[config.mk]
export PLATFORM = ihp-sg13g2
export DESIGN_NAME = laser_safety_ctrl
export DESIGN_NICKNAME = d
export VERILOG_FILES = /design/src/rtl/laser_safety_pkg.sv /design/src/rtl/laser_safety_ctrl_timer.sv /design/src/rtl/laser_safety_ctrl.sv
export SDC_FILE = /design/constraint.sdc
export NUM_CORES = 1
export LEC_CHECK = 0
export BUFFER_PORTS_ARGS = -buffer_cell sg13g2_buf_2
export CORE_MARGIN = 22
export CORE_UTILIZATION = 30
export CTS_CLUSTER_DIAMETER = 30
export DETAILED_ROUTE_END_ITERATION = 16
export GPL_TIMING_DRIVEN = 0
export PLACE_DENSITY = 0.55
export SYNTH_ARGS = -nofsm -noshare
export SYNTH_HDL_FRONTEND = slang
export SYNTH_HIERARCHICAL = 1
export SYNTH_SLANG_ARGS = --single-unit
[constraint.sdc]
create_clock -name clk -period 2.93 [get_ports clk]
set_input_delay 0.4395 -clock clk [delete_from_list [all_inputs] [get_ports clk]]
set_output_delay 0.4395 -clock clk [all_outputs]
set_load 0.01 [all_outputs]
[src/rtl/laser_safety_pkg.sv]
// Shared definitions for the laser safety supervisor: state encodings,
// fault_code bit positions and power-on limit values.
package laser_safety_pkg;

  typedef enum logic [2:0] {
    ST_SAFE     = 3'd0,
    ST_ARMING   = 3'd1,
    ST_ARMED    = 3'd2,
    ST_FAULT    = 3'd3,
    ST_CLEARING = 3'd4,
    ST_LOCKOUT  = 3'd5
  } ctrl_state_e;

  localparam int FC_LOWER = 0;
  localparam int FC_UPPER = 1;
  localparam int FC_RATE  = 2;

  localparam logic [31:0] WLO_DEF_C = 32'h307;
  localparam logic [31:0] WHI_DEF_C = 32'h314;
  localparam logic [31:0] RLO_DEF_C = 32'h1312D;

endpackage

[src/rtl/laser_safety_ctrl_timer.sv]
// Loadable 32-bit down-counter with a zero flag; it holds at zero and is
// shared by the ARMING delay and the CLEARING hold.
module safety_timer (
  input  logic        clk,
  input  logic        rstn,
  input  logic        load,
  input  logic        dec,
  input  logic [31:0] load_val,
  output logic        zero
);

  logic [31:0] count_reg;

  always_ff @(posedge clk or negedge rstn) begin
    if (!rstn) begin
      count_reg <= '0;
    end else if (load) begin
      count_reg <= load_val;
    end else if (dec && (count_reg != 32'd0)) begin
      count_reg <= count_reg - 32'd1;
    end
  end

  assign zero = (count_reg == 32'd0);

endmodule

[src/rtl/laser_safety_ctrl.sv]
// Arm/disarm supervisor for the pulse checker: owns the limit registers,
// gates laser_ready, latches fault flags and runs the clear_fail handshake.
module laser_safety_ctrl
  import laser_safety_pkg::*;
#(
  parameter int          ARM_DELAY  = 1000,
  parameter int          CLEAR_HOLD = 16,
  parameter int          MAX_FAULTS = 3,
  parameter logic [31:0] WLO_DEF    = WLO_DEF_C,
  parameter logic [31:0] WHI_DEF    = WHI_DEF_C,
  parameter logic [31:0] RLO_DEF    = RLO_DEF_C
) (
  input  logic        clk,
  input  logic        rstn,
  input  logic        arm_req,
  input  logic        disarm_req,
  input  logic        fault_ack,
  input  logic        cfg_load,
  input  logic [31:0] cfg_wlo,
  input  logic [31:0] cfg_whi,
  input  logic [31:0] cfg_rlo,
  input  logic        pulse_lower_limit_fail,
  input  logic        pulse_upper_limit_fail,
  input  logic        rate_lower_limit_fail,
  output logic [31:0] pulse_width_lower_limit,
  output logic [31:0] pulse_width_upper_limit,
  output logic [31:0] rate_lower_limit,
  output logic        laser_ready,
  output logic        clear_fail,
  output logic [2:0]  ctrl_state,
  output logic [2:0]  fault_code,
  output logic [1:0]  fault_count,
  output logic        lockout,
  output logic        cfg_err
);

  ctrl_state_e state_reg;
  logic [2:0]  fault_code_reg;
  logic [1:0]  fault_count_reg;
  logic        laser_ready_reg, clear_fail_reg, lockout_reg, cfg_err_reg;
  logic [31:0] wlo_reg, whi_reg, rlo_reg;

  logic [2:0]  fail_vec;
  logic        fail_any, arm_go, ack_go, tmr_zero, tmr_load, tmr_dec, cfg_ok;
  logic [1:0]  count_next;
  logic [31:0] tmr_val;
  ctrl_state_e fault_dest;

  always_comb begin
    fail_vec           = '0;
    fail_vec[FC_LOWER] = pulse_lower_limit_fail;
    fail_vec[FC_UPPER] = pulse_upper_limit_fail;
    fail_vec[FC_RATE]  = rate_lower_limit_fail;
  end

  assign fail_any   = |fail_vec;
  assign arm_go     = (state_reg == ST_SAFE) && arm_req && !disarm_req;
  assign ack_go     = (state_reg == ST_FAULT) && fault_ack;
  assign tmr_load   = arm_go || ack_go;
  assign tmr_val    = arm_go ? 32'(ARM_DELAY - 1) : 32'(CLEAR_HOLD - 1);
  assign tmr_dec    = (state_reg == ST_ARMING) || (state_reg == ST_CLEARING);
  assign count_next = (fault_count_reg == 2'd3) ? 2'd3 : fault_count_reg + 2'd1;
  assign fault_dest = ({30'd0, count_next} >= 32'(MAX_FAULTS)) ? ST_LOCKOUT : ST_FAULT;
  assign cfg_ok     = (cfg_wlo != 32'd0) && (cfg_wlo <= cfg_whi) && (cfg_rlo > cfg_whi);

  safety_timer u_timer (
    .clk      (clk),
    .rstn     (rstn),
    .load     (tmr_load),
    .dec      (tmr_dec),
    .load_val (tmr_val),
    .zero     (tmr_zero)
  );

  always_ff @(posedge clk or negedge rstn) begin
    if (!rstn) begin
      state_reg       <= ST_SAFE;
      fault_code_reg  <= '0;
      fault_count_reg <= '0;
      laser_ready_reg <= 1'b0;
      clear_fail_reg  <= 1'b0;
      lockout_reg     <= 1'b0;
    end else begin
      case (state_reg)
        ST_SAFE: begin
          if (arm_go) state_reg <= ST_ARMING;
        end
        ST_ARMING, ST_ARMED: begin
          // Fail beats disarm; a fault entry may escalate straight to LOCKOUT.
          if (fail_any) begin
            state_reg       <= fault_dest;
            fault_code_reg  <= fault_code_reg | fail_vec;
            fault_count_reg <= count_next;
            lockout_reg     <= (fault_dest == ST_LOCKOUT);
            laser_ready_reg <= 1'b0;
          end else if (disarm_req) begin
            state_reg       <= ST_SAFE;
            laser_ready_reg <= 1'b0;
            if (state_reg == ST_ARMED) fault_count_reg <= '0;
          end else if ((state_reg == ST_ARMING) && tmr_zero) begin
            state_reg       <= ST_ARMED;
            laser_ready_reg <= 1'b1;
          end
        end
        ST_FAULT: begin
          if (fault_ack) begin
            state_reg      <= ST_CLEARING;
            clear_fail_reg <= 1'b1;
          end
        end
        ST_CLEARING: begin
          if (tmr_zero) begin
            clear_fail_reg <= 1'b0;
            if (fail_any) begin
              state_reg      <= ST_FAULT;
              fault_code_reg <= fault_code_reg | fail_vec;
            end else begin
              state_reg      <= ST_SAFE;
              fault_code_reg <= '0;
            end
          end
        end
        ST_LOCKOUT: begin
          lockout_reg <= 1'b1;
        end
        default: state_reg <= ST_SAFE;
      endcase
    end
  end

  always_ff @(posedge clk or negedge rstn) begin
    if (!rstn) begin
      wlo_reg     <= WLO_DEF;
      whi_reg     <= WHI_DEF;
      rlo_reg     <= RLO_DEF;
      cfg_err_reg <= 1'b0;
    end else begin
      cfg_err_reg <= 1'b0;
      if (cfg_load) begin
        if ((state_reg == ST_SAFE) && cfg_ok) begin
          wlo_reg <= cfg_wlo;
          whi_reg <= cfg_whi;
          rlo_reg <= cfg_rlo;
        end else begin
          cfg_err_reg <= 1'b1;
        end
      end
    end
  end

  assign pulse_width_lower_limit = wlo_reg;
  assign pulse_width_upper_limit = whi_reg;
  assign rate_lower_limit        = rlo_reg;
  assign laser_ready             = laser_ready_reg;
  assign clear_fail              = clear_fail_reg;
  assign ctrl_state              = state_reg;
  assign fault_code              = fault_code_reg;
  assign fault_count             = fault_count_reg;
  assign lockout                 = lockout_reg;
  assign cfg_err                 = cfg_err_reg;

endmodule
==> results of run 1 <==
[final cells by class]
cell class,count,area [µm²]
fill,3076,30000
inverter,78,426
sequential,140,6860
clock buffer,49,1500
clock inverter,12,65.3
timing repair buffer,254,2220
tie,26,189
buffer,44,682
multi-input combinational,610,7030
[through the flow]
| stage | hold WS (ns) | total power [mW] | instance area (µm²) | utilization, % | setup TNS, ns |
|---|---|---|---|---|---|
| final | 0.224 | 8.66 | 19000 | 38.8 | 0 |
| after global routing | 0.196 | 9.06 | 19000 | 38.8 | 0 |
| after CTS | 0.205 | 8.70 | 19000 | 38.7 | 0 |
| after detailed placement | 0.297 | 6.29 | 17400 | 35.5 | -40.44 |
| after global placement | 0.290 | 6.21 | 17000 | 34.7 | -0.177 |
| after floorplan | 0.278 | 5.24 | 15200 | - | 0 |
[cell families after synthesis]
logic type,after synthesis,share of synthesized area [%]
other,2,0.0968
and+or+nand+nor,323,20.7
DFF,140,45.7
xor gates and xnor gates,42,4.07
buffers and inverters,122,7.38
muxes,98,11.9
AOI/OAI and AO/OA,147,10.0
[worst max path at each step]
stage                      from                         end
detailed placement  cfg_rlo[15]        rate_lower_limit[19]
global placement    cfg_rlo[15]         rate_lower_limit[4]
CTS                 cfg_rlo[15]         rate_lower_limit[6]
global route        cfg_rlo[15]         rate_lower_limit[7]
finish              cfg_rlo[15]        rate_lower_limit[13]
floorplan           cfg_whi[30]  pulse_width_upper_limit[7]
[placed cells by master, fill, tap and decap left out]
master | synthesis | routed
buf_4 | 2 | 3
tiehi | 1 | 3
tielo | 1 | 23
buf_16 | 6 | 22
and2_1 | 6 | 6
nand2b_1 | 44 | 44
nand4_1 | 19 | 19
nor4_2 | 7 | 8
inv_1 | 77 | 89
dfrbpq_1 | 140 | 140
nor2b_1 | 51 | 51
mux2_1 | 91 | 91
buf_2 | 2 | 207
or3_2 | 1 | 1
a22oi_1 | 23 | 23
nand2_1 | 34 | 34
xnor2_1 | 30 | 30
o21ai_1 | 65 | 65
nand3_1 | 39 | 39
a221oi_1 | 15 | 15
nor2b_2 | 1 | 1
and4_1 | 3 | 3
or2_2 | 1 | 1
a21o_1 | 14 | 14
or2_1 | 7 | 7
or4_1 | 11 | 11
nor2_1 | 37 | 37
a21oi_1 | 30 | 30
nand3b_1 | 2 | 2
nor4_1 | 23 | 22
inv_2 | 1 | 1
or3_1 | 8 | 8
xor2_1 | 12 | 12
mux2_2 | 7 | 7
buf_8 | 7 | 40
nor3_1 | 24 | 24
and3_1 | 5 | 5
buf_1 | 27 | 75
[repair_timing]
item | in CTS | in global routing
gates resized for setup | 4 | 4
gates cloned | 0 | 0
pin swaps | 1 | 2
endpoints found under the setup margin | 44 | 24
setup buffers | 0 | 1
[power groups by stage]
stage | Sequential (mW) | Combinational (mW) | Clock, mW
finish | 4.07 | 2.19 | 2.40
global route | 4.13 | 2.42 | 2.51
CTS | 4.07 | 2.22 | 2.41
detailed placement | 4.08 | 2.21 | 0
global placement | 4.08 | 2.13 | 0
floorplan | 4.10 | 1.14 | 0
[worst max-delay path: stages]
cell and delay (ns):
buf_2 0.09, xor2_1 0.12, nor4_2 0.22, nand4_1 0.38, nor4_2 0.25, a221oi_1 0.13, a221oi_1 0.23, and3_1 0.19
buf_8 0.11, buf_16 0.08, buf_4 0.18, buf_16 0.12, buf_2 0.18, mux2_1 0.20
[routing by layer]
layer	vias to the layer above	part of all wire (%)	wire, µm
Metal2	3520	53	21900
Metal4	0	1.5	638
Metal5	-	0	0
Metal3	115	46	19200
Metal1	3809	-	-
==> flow_summary_export.csv, run 1 <==
group,metric,value,unit
route,ant_nets,0,
global_route,metal3_usage,12.5,%
floorplan,die_x,268,µm
power,leakage,1990,nW
power,switchingPower,2.21,mW
global_route,antenna_found_initial,0,
sta,max_freq,375,MHz
floorplan,num_rows,58,
power,irDropWorstVdd,4.38,mV
route,wl_per_cell,34.4,µm
floorplan,pin_count,213,
worst_hold_path,worstHoldStart,"cfg_load",
synth,synthTopCellsByCount,"140 x dfrbpq_1, 91 x mux2_1, 77 x inv_1",
power,swShare,25.6,%
sta,worst_pin_slew,0.417,ns
worst_setup_path,r2r-start,"u_timer/count_reg[0]",
power,p_clk_share,27.7,%
run_status,violations,"fanout limit",
power,powerDensity,456,nW/µm²
worst_setup_path,criticalPathCategory,"primary input to flop",
synth,synth.distinct_cells,38,
clock_network,cts_hold_buf,0,
route,drt_iter0_drc,393,
power,seq_power_share,47.0,%
synth,synthTopCellsByArea,"dfrbpq_1 46%, mux2_1 11%, o21ai_1 3.9%",
worst_setup_path,cp-end-kind,"flop",
run,drv_cap,0,
synth,synth-seq-area-share,45.7,%
worst_setup_path,reg2reg_to,"ctrl_state[0]",
global_route,overflow,0,
floorplan,die_area,71600,µm²
worst_setup_path,path_max_fanout,8,
worst_setup_path,cp.required,3.18,ns
clock_network,cts_tree,"built",
sta,drv_fanout,1,
worst_setup_path,rrSetupSlack,0.35,ns
worst_setup_path,r2r_cells,13,
placed_design,place_ws,-0.934,ns
worst_hold_path,hold_depth,3,
route,first_pass_iters,5,
floorplan,nWellTaps,0,
global_route,grt_max_degree,17,
sta,slew_headroom,83.3,%
synth,synth_seq_cells,140,
placed_design,io_buffers,200,
synth,synth_area,15000,µm²
finish,fin_cells,1213,
worst_hold_path,holdCritPathClass,"primary input to flop",
sta,hold_viol,0,
sta,finClkSkew,0.00737,ns
power,power_frac_comb,25.3,%
placed_design,place_congestion,0.553,
run_status,status,"complete, but fails checks",
finish,syn2layout_area_growth,26.5,%
sta,slew_viol_final,0,
finish,final_layout_size_suffix_gt1_share,24.0,%
synth,ys_warn_count,4,
floorplan,die_height,268,µm
clock_network,root_buffer,"buf_8",
finish,diodes,0,
clock_network,htreeDepth,5,
clock_network,clock_path_buffers,3,
global_route,grt_use_total,7.57,%
sta,rsz0062_at_grt,"no",
global_route,globalRoutemetal2Util,18.4,%
worst_setup_path,start_kind,"primary input",
route,drc,0,
synth,synth_ff_type,"dfrbpq_1",
sta,fin_crit_sh,90.9,%
floorplan,fp.coreArea,48900,µm²
worst_hold_path,whs_endpoint,"cfg_err",
placed_design,place_inst,1151,
global_route,busiest_layer,"Metal2",
worst_setup_path,worstPathArrival,2.92,ns
placed_design,hpwl,33.4,mm
synth,syn_area_per_cell,17.2,µm²
sta,layout_setup_ws,0.265,ns
synth,yosysTopAreaCell,"dfrbpq_1",
clock_network,clkSlewWorstSetupHoldPaths,0.03,ns
synth,yosys.area.top_type_share,45.7,%
clock_network,clock-sinks,140,
route,wl,41.7,mm
floorplan,start_util,30.6,%
sta,setup_viol,0,
sta,fin_crit,2.66,ns
global_route,grt_pass1_wl,60.7,mm
route,vias,7444,
synth,synth.most_common_cell,"dfrbpq_1",
synth,synth_cells,874,
global_route,grt_pass1_vias,7826,
clock_network,clock_latency,0.37,ns
finish,layout.nets,1308,
global_route,grt_use_metal4,0,%
clock_network,cts_made_buffers,49,
power,power.internal,6.44,mW
route,avgViaCountPerCell,6.14,
No activity file was read; power rests on OpenSTA's default activity.
==> inputs of run 2 (changes only) <==
Settings changed: CELL_PAD_IN_SITES_DETAIL_PLACEMENT set to 1, CELL_PAD_IN_SITES_GLOBAL_PLACEMENT set to 1, CORE_UTILIZATION 30 to 40, PLACE_DENSITY 0.55 to 0.82.
==> run 2 against run 1 <==
The flow still finishes with violations (fanout limit); cell area shrank 0.21%; wire length grew 0.49%; clock power shrank 2%; sequential power about the same; total power up 0.19%; clock skew increased by 0.015 ns; global-route usage rose by 2.1 points; highest routed layer unchanged; combinational power is 2% higher; critical path type unchanged.
==> flow_summary_export.csv, run 2 (synthesis results as in run 1) <==
group,metric,value,unit
finish,syn2layout_area_growth,26.3,%
finish,final_cell_area,18900,µm²
global_route,grt_max_degree,17,
route,wl,41.9,mm
worst_setup_path,criticalPathCategory,"primary input to flop",
sta,drv_fanout,1,
global_route,grt_pass1_wl,62.1,mm
sta,layout_setup_ws,0.267,ns
finish,fin_cells,1211,
clock_network,htreeDepth,5,
clock_network,root_buffer,"buf_8",
finish,seqCellArea,6860,µm²
finish,final_layout_size_suffix_gt1_share,23.5,%
route,first_pass_iters,4,
floorplan,die_area,56500,µm²
global_route,grt_use_total,9.63,%
route,ant_nets,0,
power,power.internal,6.44,mW
worst_setup_path,r2r_cells,13,
route,avgViaCountPerCell,6.30,
placed_design,hpwl,33.4,mm
clock_network,cts_made_buffers,49,
route,drt_iter0_drc,457,
run_status,status,"complete, but fails checks",
worst_setup_path,start_kind,"primary input",
power,swShare,25.7,%
finish,layout.nets,1306,
clock_network,clock-sinks,140,
worst_hold_path,holdCritPathClass,"primary input to flop",
clock_network,cts_tree,"built",
clock_network,clkSlewWorstSetupHoldPaths,0.03,ns
floorplan,num_rows,51,
floorplan,nWellTaps,0,
placed_design,place_inst,1150,
sta,slew_viol_final,0,
sta,timing.hold.ws,0.227,ns
run,drv_cap,0,
route,drc,0,
worst_setup_path,cp.required,3.18,ns
worst_setup_path,worstPathArrival,2.92,ns
finish,multi_input_area,7020,µm²
sta,fin_crit_sh,90.9,%
route,wl_per_cell,34.6,µm
floorplan,start_util,40.2,%
route,vias,7635,
placed_design,io_buffers,200,
placed_design,place_ws,-0.381,ns
sta,finClkSkew,0.0222,ns
power,switchingPower,2.23,mW
sta,setup_viol,0,
power,leakage,1160,nW
sta,rsz0062_at_grt,"no",
sta,fin_crit,2.66,ns
finish,diodes,0,
sta,worst_pin_slew,0.433,ns
finish,layout_commonest_cell,"buf_2",
clock_network,post-cts-setup-buffers,0,
worst_hold_path,hold_depth,3,
global_route,antenna_found_initial,0,
clock_network,clock_path_buffers,3,
global_route,overflow,0,
finish,final_cell_mix,"203 x buf_2, 140 x dfrbpq_1, 91 x mux2_1",
power,power_frac_comb,25.7,%
worst_setup_path,path_max_fanout,8,
floorplan,fp.coreArea,37300,µm²
placed_design,dpl_cell_area,17400,µm²
placed_design,place_congestion,0.583,
sta,hold_viol,0,
finish,n_fill_cell,2511,
global_route,grt_pass1_vias,8233,
worst_setup_path,cp-end-kind,"flop",
floorplan,pin_count,213,
power,p_clk_share,27.2,%
run_status,violations,"fanout limit",
power,powerDensity,458,nW/µm²
power,seq_power_share,47.1,%
clock_network,clock_latency,0.38,ns
floorplan,die_x,238,µm
sta,max_freq,376,MHz
power,irDropWorstVdd,3.90,mV
floorplan,die_height,238,µm
sta,slew_headroom,82.7,%
run 2: worst max-delay path, stage by stage:
cell and delay [ns]:
buf_2 0.08, inv_1 0.07, a221oi_1 0.20, nand4_1 0.30, nor4_2 0.21, a221oi_1 0.12
a221oi_1 0.20, and3_1 0.18, buf_8 0.10, buf_16 0.08, buf_2 0.25, buf_16 0.15
buf_1 0.27, mux2_1 0.24
run 2: worst paths after layout:
path / slack [ns] / end / startpoint
worst max-delay path: 0.27 / rate_lower_limit[18] / cfg_whi[29]
max in group asynchronous: 1.70 / pulse_width_lower_limit[31] / rstn
worst min register to register: 0.31 / u_timer/count_reg[19] / u_timer/count_reg[19]
min in group asynchronous: 0.65 / u_timer/count_reg[26] / rstn
worst min-delay path: 0.23 / cfg_err / cfg_load
worst max register to register: 0.29 / ctrl_state[0] / u_timer/count_reg[0]
run 2: per-layer routing:
| metal | share of wire, % | global-route usage, % | wire, µm | vias to the layer above |
|---|---|---|---|---|
| Metal2 | 53 | 23.8 | 22100 | 3692 |
| Metal5 | 0 | 0 | 0 | - |
| Metal3 | 45 | 15.6 | 19000 | 131 |
| Metal1 | - | - | - | 3812 |
| Metal4 | 2.0 | 0 | 841 | 0 |
run 2: metrics by stage:
step                util [%]  setup TNS, ns  power [mW]
finish                  50.8              0        8.67
global route            50.8              0        9.07
CTS                     50.8              0        8.69
detailed placement      46.6         -10.74        6.31
global placement        45.5              0        6.15
floorplan                  -              0        5.24
run 2: what timing repair did:
| action | 4_1_cts | 5_1_grt |
|---|---|---|
| hold buffers | 0 | 0 |
| endpoints found under the setup margin | 0 | 32 |
| resized for setup | 0 | 1 |
run 2: cell type report:
| cell class | instances | share of cell area [%] |
|---|---|---|
| multi-input combinational | 610 | 37.1 |
| sequential | 140 | 36.2 |
| timing repair buffer | 252 | 11.6 |
| clock buffer | 49 | 7.94 |
| buffer | 44 | 3.59 |
| inverter | 78 | 2.25 |
| tie | 26 | 0.997 |
| clock inverter | 12 | 0.345 |
run 2: power by group through the flow:
stage               Combinational [mW]  Sequential, mW  Clock (mW)
global route                      2.44            4.14        2.48
CTS                               2.24            4.08        2.37
finish                            2.23            4.08        2.36
detailed placement                2.23            4.08           0
floorplan                         1.14            4.10           0
global placement                  2.08            4.08           0
==> inputs of run 3 (changes only) <==
Settings changed: CORE_MARGIN 22 to 20.
==> run 3 against run 2 <==
The flow still finishes with violations (fanout limit); critical path type unchanged; utilization up 1.0 points; fmax up 2.8%; sequential power about the same; first-iteration DRC count down 10%; cell count unchanged; worst setup slack better by 0.072 ns; critical path depth unchanged; via count about the same; clock-buffer cell count unchanged; clock power about the same.
==> flow_summary_export.csv, run 3 (synthesis results as in run 1) <==
group,metric,value,unit
run_status,status,"complete, but fails checks",
run_status,violations,"fanout limit",
floorplan,die_height,234,µm
clock_network,clock_latency,0.37,ns
placed_design,io_buffers,200,
clock_network,post-cts-setup-buffers,0,
clock_network,htreeDepth,5,
sta,finClkSkew,0.00529,ns
sta,slew_viol_final,0,
worst_setup_path,rrSetupSlack,0.40,ns
worst_hold_path,hold_depth,3,
worst_hold_path,holdCritPathClass,"primary input to flop",
clock_network,clock_path_buffers,3,
worst_setup_path,start_kind,"primary input",
global_route,grt_pass1_vias,8225,
route,wl_metal3,18.6,mm
global_route,grt_use_metal4,0.200,%
worst_setup_path,criticalPathCategory,"primary input to flop",
clock_network,cts_hold_buf,0,
clock_network,cts_tree,"built",
floorplan,fp.coreArea,36600,µm²
placed_design,place_ws,-0.549,ns
sta,rsz0062_at_grt,"no",
route,wl,41.3,mm
sta,setup_viol,0,
power,leakage,1110,nW
finish,layout_commonest_cell,"buf_2",
global_route,overflow,0,
floorplan,pin_count,213,
worst_setup_path,crit_chain,"buf_2, xor2_1, nor4_1, nand4_1, nor4_2, a221oi_1, a221oi_1, and3_1, buf_8, buf_16, buf_4, buf_16, buf_1, mux2_1",
finish,final_cell_area,18900,µm²
clock_network,clkSlewWorstSetupHoldPaths,0.03,ns
route,first_pass_iters,5,
sta,drv_fanout,1,
floorplan,die_x,234,µm
placed_design,place_inst,1150,
sta,max_freq,386,MHz
worst_setup_path,cp.required,3.18,ns
worst_setup_path,worst_path_largest_cell_delay,0.28,ns
worst_setup_path,path_max_fanout,8,
worst_setup_path,r2r_cells,13,
power,power,8.66,mW
floorplan,nWellTaps,0,
power,irDropWorstVdd,7.81,mV
route,vias,7640,
finish,multi_input_area,7020,µm²
floorplan,start_util,41.0,%
route,dr_wl_metal4,911,µm
finish,finish.utilization,51.8,%
global_route,grt_max_degree,17,
clock_network,clock-sinks,140,
route,ant_nets,0,
worst_setup_path,worstPathArrival,2.84,ns
power,powerDensity,457,nW/µm²
placed_design,place_congestion,0.568,
finish,syn2layout_area_growth,26.3,%
route,wl_per_cell,34.1,µm
finish,final_cell_mix,"203 x buf_2, 140 x dfrbpq_1, 91 x mux2_1",
worst_setup_path,r2r-start,"u_timer/count_reg[0]",
route,wl_metal2,21.8,mm
global_route,metal3_usage,16.0,%
finish,seqCellArea,6860,µm²
placed_design,dpl_cell_area,17400,µm²
global_route,grt_use_total,9.93,%
route,avgViaCountPerCell,6.31,
sta,layout_setup_ws,0.339,ns
sta,fin_crit_sh,88.4,%
global_route,busiest_layer,"Metal2",
sta,fin_crit,2.59,ns
sta,worst_pin_slew,0.360,ns
finish,n_fill_cell,2452,
worst_hold_path,worstHoldStart,"cfg_load",
worst_setup_path,cp-end-kind,"flop",
run,drv_cap,0,
route,drc,0,
global_route,antenna_found_initial,0,
clock_network,root_buffer,"buf_8",
worst_hold_path,whs_endpoint,"cfg_err",
clock_network,cts_made_buffers,49,
finish,fin_cells,1211,
route,drt_iter0_drc,410,
floorplan,num_rows,50,
global_route,globalRoutemetal2Util,24.5,%
floorplan,die_area,54600,µm²
finish,final_layout_size_suffix_gt1_share,23.6,%
worst_setup_path,reg2reg_to,"ctrl_state[0]",
placed_design,hpwl,32.9,mm
worst_setup_path,cp_slowest_cell,"nand4_1",
sta,hold_viol,0,
finish,diodes,0,
global_route,grt_pass1_wl,61.4,mm
finish,layout.nets,1306,
sta,slew_headroom,85.6,%
==> run 3: worst max path at each step <==
stage | from | to | slack (ns) | depth (start not counted)
6_report | cfg_whi[15] | rate_lower_limit[8] | 0.34 | 14
2_1_floorplan | cfg_whi[30] | pulse_width_upper_limit[7] | 0.87 | 12
3_5_place_dp | cfg_whi[15] | rate_lower_limit[14] | -0.55 | 14
5_1_grt | cfg_whi[15] | rate_lower_limit[10] | 0.03 | 14
3_3_place_gp | rstn | rate_lower_limit[22] | 0.41 | 1
4_1_cts | cfg_whi[15] | rate_lower_limit[16] | 0.08 | 14
==> run 3: report_power, final <==
group | total [mW] | internal, mW | switching [mW]
Combinational | 2.21 | 1.09 | 1.12
Clock | 2.37 | 1.63 | 0.737
Sequential | 4.08 | 3.72 | 0.358
==> run 3: critical path: cells and delay by family <==
| family | cells | cell delay [ns] |
|---|---|---|
| and+or+nand+nor | 4 | 0.92 |
| buffers and inverters | 6 | 0.82 |
| AOI/OAI and AO/OA | 2 | 0.33 |
| muxes | 1 | 0.22 |
| xor gates and xnor gates | 1 | 0.11 |
==> run 3: per-stage QoR <==
stage	hold WS (ns)	setup TNS [ns]
6_report	0.220	0
5_1_grt	0.204	0
4_1_cts	0.207	0
3_5_place_dp	0.295	-17.83
3_3_place_gp	0.292	0
2_1_floorplan	0.278	0
==> run 3: repair_timing <==
item	in CTS	in global routing
gates resized for setup	1	2
endpoints found under the setup margin	32	32
cloned	0	0
pin swaps	0	1
==> run 3: final cells by class <==
| cell class | count | share of cell area (%) |
|---|---|---|
| Clock buffer | 49 | 7.94 |
| Multi-Input combinational cell | 610 | 37.0 |
| Sequential cell | 140 | 36.2 |
| Inverter | 78 | 2.25 |
| Clock inverter | 12 | 0.345 |
| Tie cell | 26 | 0.996 |
| Timing Repair Buffer | 252 | 11.6 |
| Buffer | 44 | 3.59 |
==> run 3: metal layers <==
layer,part of all wire [%],up-vias
Metal1,-,3811
Metal2,53,3667
Metal3,45,162
Metal4,2.2,0
Metal5,0,-
